File: src/rtl/driver_cmd_decoder.sv
// Passive decoder for a serial LED-driver command bus: samples SCLK/LAT/SIN,
// counts LAT-high SCLK edges per command and tracks FC and grayscale state.
module driver_cmd_decoder #(
  parameter int WORD_BITS   = 48,
  parameter int SYNC_STAGES = 2
) (
  input  logic                 clk_33,
  input  logic                 nrst,
  input  logic                 sclk,
  input  logic                 lat,
  input  logic                 sin,
  input  logic                 clear_err,
  output logic                 cmd_valid,
  output logic [3:0]           cmd_code,
  output logic [WORD_BITS-1:0] cmd_data,
  output logic                 cmd_err,
  output logic [WORD_BITS-1:0] fc_reg,
  output logic                 fc_wr,
  output logic                 fc_wr_en,
  output logic [3:0]           gs_count,
  output logic                 latgs_pulse,
  output logic [4:0]           gs_words,
  output logic                 word_err
);

  localparam logic [3:0] CMD_WRTGS     = 4'd1;
  localparam logic [3:0] CMD_LATGS     = 4'd3;
  localparam logic [3:0] CMD_WRTFC     = 4'd5;
  localparam logic [3:0] CMD_LINERESET = 4'd7;
  localparam logic [3:0] CMD_READFC    = 4'd11;
  localparam logic [3:0] CMD_TMGRST    = 4'd13;
  localparam logic [3:0] CMD_FCWRTEN   = 4'd15;
  localparam logic [6:0] WORD_BITS_7   = 7'(WORD_BITS);

  function automatic logic [6:0] sat_inc7(input logic [6:0] v);
    return (v == 7'h7f) ? v : v + 7'd1;
  endfunction

  function automatic logic [4:0] sat_inc5(input logic [4:0] v);
    return (v == 5'h1f) ? v : v + 5'd1;
  endfunction

  function automatic logic [3:0] sat_inc4(input logic [3:0] v);
    return (v == 4'hf) ? v : v + 4'd1;
  endfunction

  function automatic logic is_known_cmd(input logic [4:0] n);
    case (n)
      5'd1, 5'd3, 5'd5, 5'd7, 5'd11, 5'd13, 5'd15: return 1'b1;
      default:                                     return 1'b0;
    endcase
  endfunction

  logic [SYNC_STAGES-1:0] sclk_sync, lat_sync, sin_sync;
  logic                   sclk_p0, lat_p0, sin_p0;
  logic                   sclk_p1, lat_p1;
  logic [WORD_BITS-1:0]   shift_reg;
  logic [6:0]             bit_cnt;
  logic [4:0]             lat_cnt;

  logic                   sclk_rise, lat_fall;
  logic [WORD_BITS-1:0]   shift_nx;
  logic [6:0]             bit_nx;
  logic [4:0]             lat_nx;
  logic                   word_ok;

  // Stage p0: synchronised copies; p1: previous value for edge detection
  assign sclk_p0 = sclk_sync[SYNC_STAGES-1];
  assign lat_p0  = lat_sync[SYNC_STAGES-1];
  assign sin_p0  = sin_sync[SYNC_STAGES-1];

  assign sclk_rise = sclk_p0 & ~sclk_p1;
  assign lat_fall  = ~lat_p0 & lat_p1;

  // A bit arriving on the same cycle as the LAT fall is folded into the snapshot.
  always_comb begin
    shift_nx = shift_reg;
    bit_nx   = bit_cnt;
    lat_nx   = lat_cnt;
    if (sclk_rise) begin
      shift_nx = {shift_reg[WORD_BITS-2:0], sin_p0};
      bit_nx   = sat_inc7(bit_cnt);
      if (lat_p0)
        lat_nx = sat_inc5(lat_cnt);
    end
  end

  assign word_ok = (bit_nx == WORD_BITS_7);

  always_ff @(posedge clk_33 or negedge nrst) begin
    if (!nrst) begin
      sclk_sync   <= '0;
      lat_sync    <= '0;
      sin_sync    <= '0;
      sclk_p1     <= 1'b0;
      lat_p1      <= 1'b0;
      shift_reg   <= '0;
      bit_cnt     <= '0;
      lat_cnt     <= '0;
      cmd_valid   <= 1'b0;
      cmd_code    <= '0;
      cmd_data    <= '0;
      cmd_err     <= 1'b0;
      fc_reg      <= '0;
      fc_wr       <= 1'b0;
      fc_wr_en    <= 1'b0;
      gs_count    <= '0;
      latgs_pulse <= 1'b0;
      gs_words    <= '0;
      word_err    <= 1'b0;
    end else begin
      sclk_sync   <= {sclk_sync[SYNC_STAGES-2:0], sclk};
      lat_sync    <= {lat_sync[SYNC_STAGES-2:0], lat};
      sin_sync    <= {sin_sync[SYNC_STAGES-2:0], sin};
      sclk_p1     <= sclk_p0;
      lat_p1      <= lat_p0;
      shift_reg   <= shift_nx;
      cmd_valid   <= 1'b0;
      cmd_err     <= 1'b0;
      fc_wr       <= 1'b0;
      latgs_pulse <= 1'b0;
      if (clear_err)
        word_err <= 1'b0;

      // Stage p2: command decode on LAT fall, results visible next cycle
      if (lat_fall) begin
        bit_cnt   <= '0;
        lat_cnt   <= '0;
        cmd_valid <= 1'b1;
        cmd_data  <= shift_nx;
        if (is_known_cmd(lat_nx)) begin
          cmd_code <= lat_nx[3:0];
          fc_wr_en <= 1'b0;
          case (lat_nx[3:0])
            CMD_WRTGS: begin
              gs_count <= sat_inc4(gs_count);
              if (!word_ok)
                word_err <= 1'b1;
            end
            CMD_LATGS, CMD_LINERESET: begin
              latgs_pulse <= 1'b1;
              gs_words    <= {1'b0, gs_count} + 5'd1;
              gs_count    <= '0;
              if (!word_ok && lat_nx[3:0] == CMD_LATGS)
                word_err <= 1'b1;
            end
            CMD_WRTFC: begin
              if (fc_wr_en) begin
                fc_reg <= shift_nx;
                fc_wr  <= 1'b1;
              end
              if (!word_ok)
                word_err <= 1'b1;
            end
            CMD_TMGRST:  gs_count <= '0;
            CMD_FCWRTEN: fc_wr_en <= 1'b1;
            CMD_READFC:  ;
            default:     ;
          endcase
        end else begin
          cmd_code <= '0;
          cmd_err  <= 1'b1;
        end
      end else begin
        bit_cnt <= bit_nx;
        lat_cnt <= lat_nx;
      end
    end
  end

endmodule

File: config.mk
export PLATFORM = ihp-sg13g2
export DESIGN_NAME = driver_cmd_decoder
export DESIGN_NICKNAME = d
export VERILOG_FILES = /design/src/rtl/driver_cmd_decoder.sv
export SDC_FILE = /design/constraint.sdc
export NUM_CORES = 1
export LEC_CHECK = 0
export ABC_AREA = 0
export BUFFER_PORTS_ARGS = -buffer_cell sg13g2_buf_4
export CAP_MARGIN = 20
export CORE_MARGIN = 22
export CORE_UTILIZATION = 45
export DETAILED_ROUTE_END_ITERATION = 12
export PLACE_DENSITY_LB_ADDON = 0.15
export SYNTH_ARGS = -nofsm -noshare
export SYNTH_HDL_FRONTEND = slang
export SYNTH_SLANG_ARGS = --single-unit
File: constraint.sdc
create_clock -name clk_33 -period 1.1 [get_ports clk_33]
set_input_delay 0.165 -clock clk_33 [delete_from_list [all_inputs] [get_ports clk_33]]
set_output_delay 0.165 -clock clk_33 [all_outputs]
set_load 0.005 [all_outputs]
File: ihp-sg13g2_excerpts/config.mk
# Excerpt of ihp-sg13g2/config.mk
# The design's config.mk overrides what is set with ?=.
export DONT_USE_CELLS += \
sg13g2_lgcp_1 \
sg13g2_sighold \
sg13g2_slgcp_1 \
sg13g2_dfrbp_2
export CORE_MARGIN ?= 17.5
export PLACE_DENSITY ?= 0.65
export MIN_ROUTING_LAYER    ?= Metal2
export MAX_ROUTING_LAYER    ?= Metal5
File: ihp-sg13g2_excerpts/tech.lef
# Excerpt of ihp-sg13g2/lef/sg13g2_tech.lef
LAYER Metal2
  TYPE ROUTING ;
  DIRECTION VERTICAL ;
  PITCH 0.48 ;
  WIDTH 0.20 ;
END Metal2
LAYER Metal3
  TYPE ROUTING ;
  DIRECTION HORIZONTAL ;
  PITCH 0.42 ;
  WIDTH 0.20 ;
END Metal3
LAYER Metal4
  TYPE ROUTING ;
  DIRECTION VERTICAL ;
  PITCH 0.48 ;
  WIDTH 0.20 ;
END Metal4
LAYER Metal5
  TYPE ROUTING ;
  DIRECTION HORIZONTAL ;
  PITCH 0.42 ;
  WIDTH 0.20 ;
END Metal5
# Excerpt of ihp-sg13g2/lef/sg13g2_stdcell.lef
SITE CoreSite
  CLASS CORE ;
  SIZE 0.48 BY 3.78 ;
END CoreSite
File: ihp-sg13g2_excerpts/setRC.tcl
# Excerpt of ihp-sg13g2/setRC.tcl
# kohm/um and pF/um, for estimates until the routed wires are extracted.
set_layer_rc -layer Metal2 -resistance 2.53519E-03 -capacitance 1.69121E-04
set_layer_rc -layer Metal3 -resistance 1.54329E-03 -capacitance 1.82832E-04
set_layer_rc -layer Metal4 -resistance 6.31424E-04 -capacitance 1.66454E-04
set_layer_rc -layer Metal5 -resistance 6.84051E-04 -capacitance 8.57431E-05
set_wire_rc -signal -resistance 2.07259E-03 -capacitance 1.73072E-04
set_wire_rc -clock -resistance 2.48603E-03 -capacitance 1.44812E-04
File: ihp-sg13g2_excerpts/cells.lib
/* Excerpt of the cell library that the flow read, with its values unchanged. It holds, for a
   selection of cell families, the type with the most total area after synthesis of run 1. Some
   cells of the worst setup path after layout of run 1 are included. Delay tables are given for some
   arcs of that path, cut to the rows and columns near its slews and loads. Of an arc's conditions,
   only those that set its delay on the path are kept. Everything else is left out. */
/* ihp-sg13g2/lib/sg13g2_stdcell_typ_1p20V_25C.lib */
library (sg13g2_stdcell_typ_1p20V_25C) {
  delay_model : table_lookup;
  capacitive_load_unit (1,pf);
  leakage_power_unit : "1pW";
  time_unit : "1ns";
  voltage_unit : "1V";
  nom_temperature : 25;
  nom_voltage : 1.2;
  operating_conditions (sg13g2_stdcell_typ_1p20V_25C) {
    process : 1;
    temperature : 25;
    voltage : 1.2;
  }
  lu_table_template (TIMING_DELAY_7x7ds1) {
    variable_1 : input_net_transition;
    variable_2 : total_output_net_capacitance;
  }
  cell (sg13g2_a21oi_1) {
    area : 9.072;
    cell_leakage_power : 114.477;
    pin (Y) {
      direction : "output";
      function : "!((A1*A2)+B1)";
      max_capacitance : 0.3;
    }
    pin (A1) {
      direction : "input";
      capacitance : 0.00301392;
    }
    pin (A2) {
      direction : "input";
      capacitance : 0.00304949;
    }
    pin (B1) {
      direction : "input";
      capacitance : 0.00287829;
    }
  }
  cell (sg13g2_buf_2) {
    area : 9.072;
    pin (X) {
      direction : "output";
      function : "A";
      max_capacitance : 0.6;
      timing () {
        related_pin : "A";
        timing_sense : positive_unate;
        timing_type : combinational;
        cell_rise (TIMING_DELAY_7x7ds1) {
          index_1 ("0.0186, 0.0966, 0.174");
          index_2 ("0.001, 0.0468, 0.078");
          values ( \
            "0.0560683, 0.126202, 0.169967", \
            "0.0935084, 0.164723, 0.20844", \
            "0.117733, 0.190429, 0.234213" \
          );
        }
      }
    }
    pin (A) {
      direction : "input";
      capacitance : 0.00261926;
    }
  }
  cell (sg13g2_dfrbpq_1) {
    area : 48.9888;
    cell_leakage_power : 510.516;
    pin (Q) {
      direction : "output";
      function : "IQ";
      max_capacitance : 0.3;
    }
    pin (CLK) {
      direction : "input";
      capacitance : 0.00276968;
    }
    pin (D) {
      direction : "input";
      capacitance : 0.00141962;
    }
    pin (RESET_B) {
      direction : "input";
      capacitance : 0.00508666;
    }
    ff (IQ,IQN) {
      clear : "RESET_B'";
      clocked_on : "CLK";
      next_state : "D";
    }
  }
  cell (sg13g2_dfrbpq_2) {
    area : 50.8032;
    pin (Q) {
      direction : "output";
      function : "IQ";
      max_capacitance : 0.6;
      timing () {
        related_pin : "CLK";
        timing_sense : non_unate;
        timing_type : rising_edge;
        cell_fall (TIMING_DELAY_7x7ds1) {
          index_1 ("0.0186, 0.0966");
          index_2 ("0.001, 0.0468, 0.078");
          values ( \
            "0.166796, 0.229169, 0.264228", \
            "0.204373, 0.266674, 0.301771" \
          );
        }
      }
    }
    pin (CLK) {
      direction : "input";
      capacitance : 0.00277906;
    }
    pin (D) {
      direction : "input";
      capacitance : 0.00142328;
    }
    pin (RESET_B) {
      direction : "input";
      capacitance : 0.00513072;
    }
    ff (IQ,IQN) {
      clear : "RESET_B'";
      clocked_on : "CLK";
      next_state : "D";
    }
  }
  cell (sg13g2_inv_4) {
    area : 10.8864;
    pin (Y) {
      direction : "output";
      function : "!(A)";
      max_capacitance : 1.2;
      timing () {
        related_pin : "A";
        timing_sense : negative_unate;
        timing_type : combinational;
        cell_rise (TIMING_DELAY_7x7ds1) {
          index_1 ("0.0186, 0.0966");
          index_2 ("0.001, 0.0936, 0.156");
          values ( \
            "0.01671, 0.0844096, 0.127816", \
            "0.031066, 0.126824, 0.17191" \
          );
        }
      }
    }
    pin (A) {
      direction : "input";
      capacitance : 0.0112211;
    }
  }
  cell (sg13g2_mux2_1) {
    area : 18.144;
    cell_leakage_power : 246.339;
    pin (X) {
      direction : "output";
      function : "(!S*A0)+(S*A1)";
      max_capacitance : 0.3;
      timing () {
        related_pin : "S";
        timing_sense : negative_unate;
        timing_type : combinational;
        when : "(A0 * !A1)";
        cell_fall (TIMING_DELAY_7x7ds1) {
          index_1 ("0.0186, 0.0966");
          index_2 ("0.001, 0.0234");
          values ( \
            "0.138607, 0.204684", \
            "0.171992, 0.237997" \
          );
        }
      }
    }
    pin (A0) {
      direction : "input";
      capacitance : 0.00278055;
    }
    pin (A1) {
      direction : "input";
      capacitance : 0.00288461;
    }
    pin (S) {
      direction : "input";
      capacitance : 0.00505031;
    }
  }
  cell (sg13g2_nand3_1) {
    area : 9.072;
    pin (Y) {
      direction : "output";
      function : "!(A*B*C)";
      max_capacitance : 0.3;
      timing () {
        related_pin : "C";
        timing_sense : negative_unate;
        timing_type : combinational;
        cell_fall (TIMING_DELAY_7x7ds1) {
          index_1 ("0.0186, 0.0966, 0.174");
          index_2 ("0.001, 0.0234");
          values ( \
            "0.0571511, 0.192513", \
            "0.0828929, 0.223763", \
            "0.099889, 0.250183" \
          );
        }
      }
    }
    pin (A) {
      direction : "input";
      capacitance : 0.00287977;
    }
    pin (B) {
      direction : "input";
      capacitance : 0.00300949;
    }
    pin (C) {
      direction : "input";
      capacitance : 0.00297917;
    }
  }
  cell (sg13g2_nor3_2) {
    area : 16.3296;
    pin (Y) {
      direction : "output";
      function : "!(A+B+C)";
      max_capacitance : 0.6;
      timing () {
        related_pin : "C";
        timing_sense : negative_unate;
        timing_type : combinational;
        cell_rise (TIMING_DELAY_7x7ds1) {
          index_1 ("0.0186, 0.0966, 0.174");
          index_2 ("0.001, 0.0468");
          values ( \
            "0.0462979, 0.253526", \
            "0.0695274, 0.282839", \
            "0.0837911, 0.313448" \
          );
        }
      }
    }
    pin (A) {
      direction : "input";
      capacitance : 0.00575969;
    }
    pin (B) {
      direction : "input";
      capacitance : 0.0057518;
    }
    pin (C) {
      direction : "input";
      capacitance : 0.00557185;
    }
  }
  cell (sg13g2_o21ai_1) {
    area : 9.072;
    cell_leakage_power : 126.64;
    pin (Y) {
      direction : "output";
      function : "!((A1+A2)*B1)";
      max_capacitance : 0.3;
    }
    pin (A1) {
      direction : "input";
      capacitance : 0.00337155;
    }
    pin (A2) {
      direction : "input";
      capacitance : 0.0033406;
    }
    pin (B1) {
      direction : "input";
      capacitance : 0.00320963;
    }
  }
}
# After elaboration in Yosys (flattened, before gate mapping)

Index checks and enable logic that the tools add are counted.

Divide/modulo/power cells: 0
Equality and inequality tests: 18
Multiplexer cells: 30
Bitwise operators: 4
$lt $le $gt $ge: 0
Multiply operators: 0
Shift operators: 0
Reduce and logical (&&, ||, !) cells: 11
Add/subtract/negate cells: 4

Operators by type and width:

| operator                                      | count |
|---|---|
| 2-to-1 mux 48 bit                             | 1 |
| 2-to-1 mux 7 bit                              | 3 |
| 2-to-1 mux 5 bit                              | 4 |
| 2-to-1 mux 1 bit                              | 18 |
| == test 5 x 4 -> 1 bit, second input constant | 3 |
| == test 4 bit, second input constant          | 3 |
| == test 5 x 3 -> 1 bit, second input constant | 2 |
| == test 4 x 3 -> 1 bit, second input constant | 2 |
| 2-to-1 mux 4 bit                              | 2 |
| one-hot mux 4 bit (2 select lines)            | 1 |
| AND reduction 4 bit                           | 2 |
| adder 7 x 1 -> 7 bit, second input constant   | 1 |
| == test 7 x 6 -> 1 bit, second input constant | 1 |
| == test 7 bit, second input constant          | 1 |
| OR reduction 7 bit                            | 1 |
| adder 4 x 1 -> 5 bit, second input constant   | 1 |
| adder 5 x 1 -> 5 bit, second input constant   | 1 |
| == test 5 x 1 -> 1 bit, second input constant | 1 |
| == test 5 x 2 -> 1 bit, second input constant | 1 |
| == test 5 bit, second input constant          | 1 |
| adder 4 x 1 -> 4 bit, second input constant   | 1 |
| == test 4 x 1 -> 1 bit, second input constant | 1 |
| == test 4 x 2 -> 1 bit, second input constant | 1 |
| OR reduction 2 bit                            | 2 |
| other kinds (10)                              | 12 |

RAM bits: 0
Latch bits: 0
Memories kept: 0
Input port bits: 6
Word-level logic and storage cells: 86
Output and inout port bits: 115
Flip-flop bits (word level): 183
Bits in read-only memories: 0

# Logic depth before layout (Yosys ltp)

Gate-level depths: netlist of run 1.

Word-level depth: 10
Mapped depth: 8
Mapped depth without buffers: 7

# Least setup slack after synthesis of run 1

OpenSTA, ideal clock, no wires.

Path type: register to register
Start point: register lat_p1
End point: register fc_reg[28]
Arrival: 1.032 ns
Period minus slack after synthesis: 1.154 ns
Cell stages (with the launch flop): 8
Buffers on the path: 2
Path slack: -0.054 ns
Setup time: 0.122 ns
Path through: dfrbpq_1 nand2_2 inv_2 nand3_1 nor3_2 buf_4 buf_8 mux2_1

Longest elaborated chain between the ends: 2

Ends and longest elaborated chain:

| what                          | RTL line | source |
|---|---|---|
| from (decl)                   | 56       | `logic sclk_p1, lat_p1;` |
| from (signal assigned)        | 116      | `lat_p1 <= lat_p0;` |
| AND 1 bit                     | 73       | `assign lat_fall = ~lat_p0 & lat_p1;` |
| AND reduction 4 bit (no line) | -        |  |
| to (signal assigned)          | 149      | `fc_reg <= shift_nx;` |
| to (decl)                     | 17       | `output logic [WORD_BITS-1:0] fc_reg,` |

Every way passes these cells.
A chain may end at the register's enable or synchronous reset.

# Worst setup path in the final report of run 1

Start point: register lat_sync[1]
End point: register fc_reg[7]

Longest elaborated chain between the ends: 7
Elaborated cells on any way between the ends: 16

Ends and longest elaborated chain:

| what                                                 | RTL line | source |
|---|---|---|
| from (decl)                                          | 54       | `logic [SYNC_STAGES-1:0] sclk_sync, lat_sync, sin_sync;` |
| from (signal assigned)                               | 113      | `lat_sync <= {lat_sync[SYNC_STAGES-2:0], lat};` |
| 2-to-1 mux 5 bit                                     | 83       | `if (lat_p0)` |
| 2-to-1 mux 5 bit                                     | 80       | `if (sclk_rise) begin` |
| == test 5 x 1 -> 1 bit, or another cell as far along | 48       | `case (n)` |
| OR reduction 7 bit                                   | 48       |  |
| 2-to-1 mux 1 bit                                     | 48       |  |
| 2-to-1 mux 1 bit                                     | 126      | `if (lat_fall) begin` |
| AND reduction 4 bit (no line) (*)                    | -        |  |

Mark *: on every way between the ends. The rest lies on a longest branch, timed or not. The select of a mux whose other input is x is not followed.

# Cells and area after synthesis of run 1, for the excerpt's cell types

Cells by type:

| cell             | count | area (um^2) |
|---|---|---|
| dfrbpq_1         | 183   | 8965.0 |
| mux2_1           | 145   | 2630.9 |
| a21oi_1          | 16    | 145.2 |
| o21ai_1          | 16    | 145.2 |
| nand3_1          | 8     | 72.6 |
| buf_2            | 5     | 45.4 |
| nor3_2           | 1     | 16.3 |
| inv_4            | 1     | 10.9 |
| other types (22) | 110   | 957.9 |
| all cells        | 485   | 12989.2 |

# Slew, load and delay along the final worst setup path of run 1

Loads are pin plus wire capacitance. Wire resistance can move a delay away from a plain table lookup.

Path type: register to register
Launch clock arrival: 0.3704 ns

Arcs:

| cell     | arc      | transitions  | input wire delay (ns) | input transition (ns) | load capacitance (pF) | arc delay (ns) | output arrival (ns) |
|---|---|---|---|---|---|---|---|
| dfrbpq_2 | CLK to Q | rise to fall | 0.0000                | 0.0265                | 0.0153                | 0.1900         | 0.5604 |
| inv_4    | A to Y   | fall to rise | 0.0002                | 0.0364                | 0.0096                | 0.0269         | 0.5874 |
| nand2_2  | A to Y   | rise to fall | 0.0001                | 0.0203                | 0.0092                | 0.0464         | 0.6339 |
| inv_2    | A to Y   | fall to rise | 0.0001                | 0.0408                | 0.0093                | 0.0358         | 0.6697 |
| nand3_1  | C to Y   | rise to fall | 0.0000                | 0.0292                | 0.0128                | 0.1323         | 0.8020 |
| nor3_2   | C to Y   | fall to rise | 0.0002                | 0.1282                | 0.0131                | 0.1334         | 0.9355 |
| buf_2    | A to X   | rise to rise | 0.0002                | 0.1264                | 0.0190                | 0.1309         | 1.0667 |
| buf_16   | A to X   | rise to rise | 0.0002                | 0.0518                | 0.0847                | 0.0879         | 1.1548 |
| buf_16   | A to X   | rise to rise | 0.0021                | 0.0350                | 0.0442                | 0.0723         | 1.2292 |
| mux2_1   | S to X   | rise to fall | 0.0008                | 0.0252                | 0.0042                | 0.1510         | 1.3810 |

Arrival: 1.3810 ns
Required time: 1.3478 ns
Path slack: -0.0332 ns

==> results of run 1 <==
-- power by group through the flow --
stage / Sequential [W] / Clock (W) / Combinational, W
2_1_floorplan: 0.0100 / 0 / 0.000519
3_3_place_gp: 0.0101 / 0 / 0.00118
3_5_place_dp: 0.0101 / 0 / 0.00119
4_1_cts: 0.00999 / 0.00645 / 0.00122
5_1_grt: 0.0100 / 0.00674 / 0.00133
6_report: 0.00999 / 0.00638 / 0.00121
-- cell usage in the layout, fill, tap and decap left out, types with 3 or more instances in the layout --
cell,n
dfrbpq_1,181
mux2_1,143
buf_4,127
buf_1,61
buf_8,50
inv_1,25
buf_2,24
buf_16,22
o21ai_1,16
a21oi_1,15
nor2_1,13
nand2_1,10
nor3_1,8
nand3_1,8
nand2_2,6
or2_1,4
xnor2_1,4
dlygate4sd3_1,4
a221oi_1,3
a22oi_1,3
a21o_1,3
-- metrics by stage --
step                setup TNS [ns]  util, %  total power (W)  hold slack (ns)
finish                      -0.830     62.6           0.0176           0.0250
global route                 -4.95     62.6           0.0181           0.0158
CTS                         -0.213     61.3           0.0177           0.0207
detailed placement          -0.985     54.9           0.0113            0.184
global placement           -0.0468     54.9           0.0112            0.184
floorplan                  -0.0623        -           0.0105            0.184
-- logic make-up after synthesis --
group | Yosys count | synth area share, %
AO/OA/AOI/OAI | 41 | 3.11
buffers and inverters | 42 | 2.40
XOR/XNOR | 5 | 0.559
AND/OR/NAND/NOR | 69 | 4.65
multiplexers | 145 | 20.3
flip-flops | 183 | 69.0
-- layout make-up --
class,count,area [sq um]
Fill cell,1281,10500
Timing Repair Buffer,239,3240
Multi-Input combinational cell,260,3780
Clock inverter,9,49.0
Inverter,18,105
Sequential cell,183,8970
Clock buffer,49,1500
-- timing repair --
action                                  CTS  global route
endpoints found under the setup margin   68            92
endpoints found under the hold margin     4             0
pin swaps                                 1             9
hold buffers                              4             0
resized for setup                        15            41
setup buffers                             9            20
-- metal layers --
metal   global-route usage (%)  wire [um]
Metal5                       0          0
Metal3                    11.4      10400
Metal4                       0        102
Metal2                    17.3      12900
-- final timing paths --
path / startpoint / endpoint / cells past startpoint
hold reg to reg: sclk_sync[0] / sclk_sync[1] / 0
hold / removal: nrst / sclk_sync[1] / 1
setup reg to reg: lat_sync[1] / fc_reg[7] / 9
max in group asynchronous: nrst / shift_reg[32] / 5
min in group clk_33: sclk_sync[0] / sclk_sync[1] / 0
setup / recovery: lat_sync[1] / fc_reg[7] / 9
==> summary.md, run 1 <==
| Metric | Value |
|---|---|
| Core area | `around 28,000 sq um` |
| Dpl cell area | `about 15,000 sq um` |
| RSZ-0062 raised after global routing | `true` |
| Final setup fails | `48` |
| Post-Place Worst Slack | `-0.0351 ns` |
| Int Pwr | `between 0.01 and 0.015 W` |
| Pleak | `829 nW` |
| Initial DRC count | `between 150 and 200` |
| Sequential-to-total area share from yosys stat | `between 60% and 70%` |
| Max-fanout violation count | `1` |
| Fin crit share | `103%` |
| P_sw | `0.00274 W` |
| Synth-to-Final Area Change | `35.9%` |
| Rel. slew slack | `90.3%` |
| Initial antenna violation count | `0` |
| Worst slew pin tran | `approximately 0.24 ns` |
| Cell Rows | `44` |
| Critical Path, Cell by Cell | `inv_4 -> nand2_2 -> inv_2 -> nand3_1 -> nor3_2 -> buf_2 -> buf_16 -> buf_16 -> mux2_1` |
| Nets@finish | `between 700 and 800` |
| Final WS setup | `-0.0333 ns` |
| Max-slew violations | `0` |
| Avg WL per Cell | `31.0 um` |
| Largest net degree at the start of global routing | `17` |
| Crit-path leading delay family | `buffers and inverters` |
| CP Buf/Inv Count | `5` |
| Mapped Cells | `about 490` |
| Netlist Area Pre-Place | `roughly 13,000 sq um` |
| Synth top area share | `~69%` |
| Worst-path fanout max | `8` |
| Ys flop type | `dfrbpq_1` |
| Clock network fraction of total power | `a little over a third` |
| Max stage delay cell, worst path | `dfrbpq_2` |
| Status | `finished with violations` |
| Worst setup EP type | `flop` |
| Crit path DAT | `1.38 ns` |
| Port bufs | `120` |
| Synth Net Count | `491` |
| Vias in the first global route | `between 5k and 6k` |
| Most frequent cell after synthesis | `dfrbpq_1` |
| Total number of vias | `about 4.5k` |
| Max IR drop VDD | `a little under 0.008 V` |
| Die area | `around 46,000 sq um` |
| Distinct cells, synth | `30` |
| Crit path kind | `reg -> reg` |
| Initial Utilization | `between 40% and 50%` |
| CP required | `between 1 and 1.5 ns` |
| Gpl congestion | `approximately 0.51` |
| Antenna viol nets, final | `0` |
| Hold WC Path Type | `in -> async` |
| Share of layout cells above drive strength 1 | `around a third` |
| Drt via density | `5.99` |
| First-pass GRT wire length | `36,700 um` |
| Slowest cell delay on critical path | `approximately 0.19 ns` |
| DPL Wire Length | `17,200 um` |
| Pwr per Cell Area | `between 900 and 1000 nW/um^2` |
| DR pass1 iterations | `4` |
| Final Cell Area | `17,700 sq um` |
| FF+latch count, synth | `between 150 and 200` |
| Final hold vios | `0` |
| Post-Layout Cell Count | `around 760` |
| TritonCTS clock tree | `built` |
| Failing checks | `fanout limit, setup timing` |
| Htree depth | `5` |
| Switching share of power | `between 10% and 20%` |
| Clock slew at the register clock pins of the worst setup and hold paths | `0.03 ns` |
| Synth warn | `1` |
| Final Skew | `0.00550 ns` |
| Most used cell, CP | `buf_16` |
| Die width | `214 um` |
| Num ports | `around 120` |
| Critical Path Source Type | `flop` |
| Num Clock Sinks | `roughly 180` |
| Tap cell count | `0` |
| MaxCap Viol Count | `0` |
| Tmin final | `about 1.1 ns` |
| Clk Latency, worst-skew pair | `approximately 0.37 ns` |
| Top cells by count, synth | `dfrbpq_1 (183), mux2_1 (145), buf_1 (17)` |
| Gr ovfl total | `0` |
| Antenna Cells | `0` |
| Fmax | `slightly below 900 MHz` |
| Syn_area_per_cell | `approximately 27 sq um` |
| WL final | `roughly 23,000 um` |
| Placed cell count | `670` |
| Total Routing Usage GR | `under 10%` |
| R2R Setup Slk | `-0.03 ns` |
| Root Driver | `buf_8` |
| Sequential power share | `56.8%` |
| Detailed-route DRC error count | `0` |
| Synth area leaders | `dfrbpq_1 (69%), mux2_1 (20%), a21oi_1 (1.1%), o21ai_1 (1.1%), buf_1 (0.95%)` |
| Combinational power share | `6.9%` |
| CTS Buffer Depth | `3` |
| CTS buffer count | `between 40 and 50` |
| Die Span Y | `approximately 210 um` |
| Most area-hungry cell type in the Yosys netlist | `dfrbpq_1` |
No activity file was read; power rests on OpenSTA's default activity.
==> inputs of run 2 (changes only) <==
Settings changed: ABC_AREA 0 to 1, CTS_CLUSTER_DIAMETER from default to 60.
==> summary.md, run 2 <==
| Metric | Value |
|---|---|
| Status | `finished with violations` |
| Failing checks | `fanout limit, setup timing` |
| RSZ-0062 raised after global routing | `true` |
| Htree depth | `5` |
| Worst-path fanout max | `6` |
| Hold WC Path Type | `in -> async` |
| Gpl congestion | `0.500` |
| Share of layout cells above drive strength 1 | `between 30 and 40%` |
| Die Span Y | `around 220 um` |
| Final hold vios | `0` |
| Antenna viol nets, final | `0` |
| First-pass GRT wire length | `39,600 um` |
| Most frequent cell after synthesis | `dfrbpq_1` |
| Nets@finish | `roughly 930` |
| Distinct cells, synth | `24` |
| Core area | `just under 30,000 sq um` |
| Clock slew at the register clock pins of the worst setup and hold paths | `0.03 ns` |
| Num ports | `roughly 120` |
| Final Skew | `0.00619 ns` |
| Worst setup EP type | `flop` |
| Fmax | `683 MHz` |
| Vias in the first global route | `5,799` |
| Pleak | `between 800 and 900 nW` |
| Most area-hungry cell type in the Yosys netlist | `dfrbpq_1` |
| CP required | `between 1 and 1.5 ns` |
| FF-to-FF path depth | `13` |
| Die width | `around 220 um` |
| Synth area leaders | `dfrbpq_1 (68%), mux2_1 (14%), nor2_1 (3.0%), nand2_1 (2.9%), a21oi_1 (2.8%)` |
| Rel. slew slack | `around nine tenths` |
| Crit path kind | `reg -> reg` |
| Max-slew violations | `0` |
| Fill count | `approximately 1.2k` |
| Avg WL per Cell | `approximately 28 um` |
| CTS Buffer Depth | `3` |
| Syn_area_per_cell | `22.9 sq um` |
| Synth-to-Final Area Change | `47.5%` |
| Port bufs | `120` |
| Fin crit share | `133%` |
| Final setup fails | `138` |
| TritonCTS clock tree | `built` |
| Sequential-to-total area share from yosys stat | `68.0%` |
| Crit path DAT | `1.72 ns` |
| Tmin final | `around 1.5 ns` |
| Final core utilization | `about 67%` |
| Ys flop type | `dfrbpq_1` |
| Cell Rows | `45` |
| Mapped Cells | `approximately 580` |
| Root Driver | `buf_8` |
| Netlist Area Pre-Place | `roughly 13,000 sq um` |
| Most common cell after layout, fill and taps aside | `dfrbpq_1` |
| Gr ovfl total | `0` |
| Max-fanout violation count | `1` |
| Initial Utilization | `between 40 and 50%` |
| WL final | `around 26,000 um` |
| Synth warn | `1` |
| FF+latch count, synth | `183` |
| Num Clock Sinks | `roughly 180` |
| Commonest cells after routing, fill and taps aside | `dfrbpq_1 (180), buf_4 (125), buf_1 (113), mux2_1 (88), buf_8 (57)` |
| DPL Wire Length | `between 15,000 and 20,000 um` |
| Clk Latency, worst-skew pair | `~0.37 ns` |
| Post-Place Worst Slack | `-0.393 ns` |
| Top cells by count, synth | `dfrbpq_1 (183), mux2_1 (100), nor2_1 (55), nand2_1 (52), inv_1 (46)` |
| Largest net degree at the start of global routing | `17` |
| Tap cell count | `0` |
| Final WS setup | `-0.363 ns` |
| Initial antenna violation count | `0` |
| Detailed-route DRC error count | `0` |
| Pwr per Cell Area | `1030 nW/um^2` |
| Initial DRC count | `roughly 200` |
| Max IR drop VDD | `between 0.02 and 0.03 V` |
| Total Routing Usage GR | `under 10%` |
| MaxCap Viol Count | `0` |
| Synth Net Count | `just under 600` |
| Critical Path Source Type | `flop` |
| Die area | `~46,000 sq um` |
| Antenna Cells | `0` |
| DR pass1 iterations | `4` |
| Worst slew pin tran | `0.234 ns` |
| Drt via density | `around 5.6` |
| Synth top area share | `between 60% and 70%` |
| CTS buffer count | `around 50` |
| Total number of vias | `between 5k and 6k` |
## run 2: cell type report
type / count / area, sq um / share of cell area [%]
sequential: 183 / 8970 / 46.1
timing repair buffer: 321 / 4640 / 23.8
multi-input combinational: 319 / 4010 / 20.6
clock buffer: 49 / 1500 / 7.73
inverter: 48 / 281 / 1.45
clock inverter: 9 / 49.0 / 0.252
## run 2: cells by family after synthesis
kind of cell    share of synthesized area, %
compound gates                          4.47
simple gates                            9.10
mux                                     13.8
xor+xnor                               0.661
buf+inv                                 4.02
flops                                   68.0
## run 2: layer usage
metal	global-route usage [%]	up-vias	routed length [um]
Metal1	-	2778	-
Metal2	18.6	2427	14400
Metal4	0	0	111
Metal3	12.1	31	11300
Metal5	0	-	0
## run 2: worst max-delay path, stage by stage (launching register included)
cell and delay (ns):
dfrbpq_2 0.19, inv_2 0.03, nor2_2 0.07, nand3_1 0.13, o21ai_1 0.20, nand2_2 0.13
buf_8 0.11, a21oi_2 0.06, nand2_2 0.07, nand2_2 0.08, nand3_1 0.09, buf_4 0.12
nand2_2 0.04, nand2_2 0.04
## run 2: final timing paths
path,startpoint,endpoint,slack (ns)
max reg2reg,sclk_sync[1],gs_words[2],-0.36
max,sclk_sync[1],gs_words[2],-0.36
min,nrst,cmd_err,0.04
min reg2reg,sin_sync[0],sin_sync[1],0.19
min in group clk_33,sin_sync[0],sin_sync[1],0.19
max in group asynchronous,nrst,cmd_data[44],0.61
## run 2: where the power goes
| group | internal (W) | switching, W |
|---|---|---|
| clock | 0.00434 | 0.00205 |
| combinational | 0.00155 | 0.00105 |
| sequential | 0.0105 | 0.000433 |
| total | 0.0164 | 0.00353 |
## run 2: repair_timing
item | 4_1_cts | 5_1_grt
pin swaps | 34 | 36
gates resized for setup | 129 | 73
setup buffers | 36 | 45
hold buffers | 4 | 0
hold endpoints to repair | 4 | 0
setup endpoints to repair | 156 | 146
## run 2: stage by stage
stage | power [W] | cell area [sq um] | instances | hold slack [ns] | TNS, ns
detailed placement | 0.0132 | 15900 | 799 | 0.185 | -30.33
floorplan | 0.0118 | 13300 | 576 | 0.184 | -9.35
global placement | 0.0132 | 15900 | 799 | 0.186 | -23.45
finish | 0.0199 | 19500 | 929 | 0.0355 | -24.08
CTS | 0.0199 | 18800 | 896 | 0.0309 | -24.05
global route | 0.0207 | 19500 | 929 | 0.0240 | -36.39
==> inputs of run 3 (changes only) <==
Settings changed: TNS_END_PERCENT from default to 10.
==> summary.md, run 3 (same netlist as run 2, synthesis figures left out) <==
| Metric | Value |
|---|---|
| Worst hold margin | `~0.12 ns` |
| Worst-path fanout max | `8` |
| Num Clock Sinks | `roughly 180` |
| Post-Layout Cell Count | `884` |
| Critical Path, Cell by Cell | `inv_1 -> nand3_1 -> nor3_2 -> nand3_1 -> nand2_2 -> nand2_1 -> nor2_2 -> buf_1 -> buf_8 -> buf_8 -> mux2_1` |
| Hold WC Path Type | `in -> async` |
| Final Skew | `0.00678 ns` |
| Total number of vias | `roughly 5.1k` |
| Fin crit share | `132%` |
| Max-slew violations | `0` |
| Rel. slew slack | `between 90 and 100%` |
| FF+latch area | `between 8000 and 9000 sq um` |
| CP Buf/Inv Count | `4` |
| Die Span Y | `about 220 um` |
| Worst slew pin tran | `0.246 ns` |
| Max stage delay cell, worst path | `dfrbpq_1` |
| Gpl congestion | `0.517` |
| CTS buffer count | `approximately 50` |
| Multi-input logic area | `about 3800 sq um` |
| Pwr per Cell Area | `about 1100 nW/um^2` |
| CTS Buffer Depth | `3` |
| Tap cell count | `0` |
| Detailed-route DRC error count | `0` |
| First-pass GRT wire length | `between 30,000 and 40,000 um` |
| WL final | `24,400 um` |
| Initial DRC count | `roughly 200` |
| Num ports | `121` |
| Synth-to-Final Area Change | `37.2%` |
| Root Driver | `buf_8` |
| Initial Utilization | `between 40% and 50%` |
| Port bufs | `between 100 and 150` |
| Total Routing Usage GR | `a little over 7%` |
| MaxCap Viol Count | `0` |
| Vias in the first global route | `about 5.5k` |
| Worst setup EP type | `flop` |
| Crit path DAT | `between 1.5 and 2 ns` |
| Antenna Cells | `0` |
| Drt via density | `5.71` |
| Final core utilization | `between 60% and 70%` |
| Htree depth | `5` |
| CP required | `~1.4 ns` |
| Avg WL per Cell | `about 28 um` |
| Largest net degree at the start of global routing | `17` |
| Pleak | `between 800 and 900 nW` |
| Metal2 Wirelength | `~13,000 um` |
| Most common cell after layout, fill and taps aside | `dfrbpq_1` |
| DPL Wire Length | `between 15,000 and 20,000 um` |
| Initial antenna violation count | `0` |
| Nets@finish | `between 800 and 900` |
| Crit path kind | `reg -> reg` |
| Critical Path Source Type | `flop` |
| DR pass1 iterations | `4` |
| Final hold vios | `0` |
| Max IR drop VDD | `0.0288 V` |
| Fill count | `around 1.4k` |
| Die width | `~220 um` |
| Final setup fails | `96` |
| Commonest cells after routing, fill and taps aside | `dfrbpq_1 (182), buf_4 (130), mux2_1 (100), buf_1 (87), inv_1 (55)` |
| Cell Rows | `45` |
| Status | `finished with violations` |
| Clk Latency, worst-skew pair | `~0.37 ns` |
| Metal4 wire len | `333 um` |
| Core area | `between 20,000 and 30,000 sq um` |
| RSZ-0062 raised after global routing | `true` |
| Final WS setup | `-0.354 ns` |
| Die area | `about 46,000 sq um` |
| Max-fanout violation count | `1` |
| TritonCTS clock tree | `built` |
| Clock slew at the register clock pins of the worst setup and hold paths | `0.03 ns` |
| Tmin final | `approximately 1.5 ns` |
| Antenna viol nets, final | `0` |
| Crit-path leading delay family | `simple AND/OR/NAND/NOR gates` |
| Metal3 wire length | `10,900 um` |
| Slowest cell delay on critical path | `approximately 0.18 ns` |
| Placed cell count | `~810` |
| Gr ovfl total | `0` |
| Fmax | `~700 MHz` |
| Failing checks | `fanout limit, setup timing` |
| Share of layout cells above drive strength 1 | `between 20 and 30%` |
==> run 3: cell type report <==
class                   count  area share [%]
repair buffers            276            19.5
clock buffers              49            8.31
inverters                  48            1.46
flip-flops and latches    183            49.6
clock inverters             9           0.271
multi-input cells         319            20.9
==> run 3: repair_timing <==
item | in CTS | in global routing
hold buffers | 4 | 0
gates resized for setup | 40 | 28
cloned | 0 | 0
endpoints found under the hold margin | 4 | 0
endpoints found under the setup margin | 159 | 139
setup buffers | 7 | 4
pin swaps | 15 | 9
==> run 3: path summary, 6_finish.rpt <==
kind	endpoint	startpoint	slack (ns)	cells past startpoint
min	cmd_data[27]	nrst	0.12	2
max	fc_reg[28]	sclk_p1	-0.35	11
min in group clk_33	sin_sync[1]	sin_sync[0]	0.19	0
min reg2reg	sin_sync[1]	sin_sync[0]	0.19	0
max reg2reg	fc_reg[28]	sclk_p1	-0.35	11
max in group asynchronous	shift_reg[6]	nrst	0.61	3
==> run 3: report_power, final <==
group / internal [W] / switching [W]
Clock: 0.00434 / 0.00204
Combinational: 0.00132 / 0.000917
Sequential: 0.0105 / 0.000417
==> run 3: per-layer routing <==
layer,GRT usage [%],share of wire (%),vias to the layer above
Metal5,0,0,-
Metal4,0,1.4,0
Metal3,11.7,45,68
Metal2,18.0,54,2300
Metal1,-,-,2682
==> run 3: per-stage QoR <==
step	setup WS, ns	instance area, sq um	total power (W)	setup TNS, ns
after floorplan	-0.180	13200	0.0118	-10.29
after global placement	-0.295	16100	0.0132	-27.83
after detailed placement	-0.319	16100	0.0132	-32.29
after CTS	-0.321	17900	0.0197	-21.96
after global routing	-0.517	18100	0.0203	-31.78
final	-0.354	18100	0.0195	-20.97
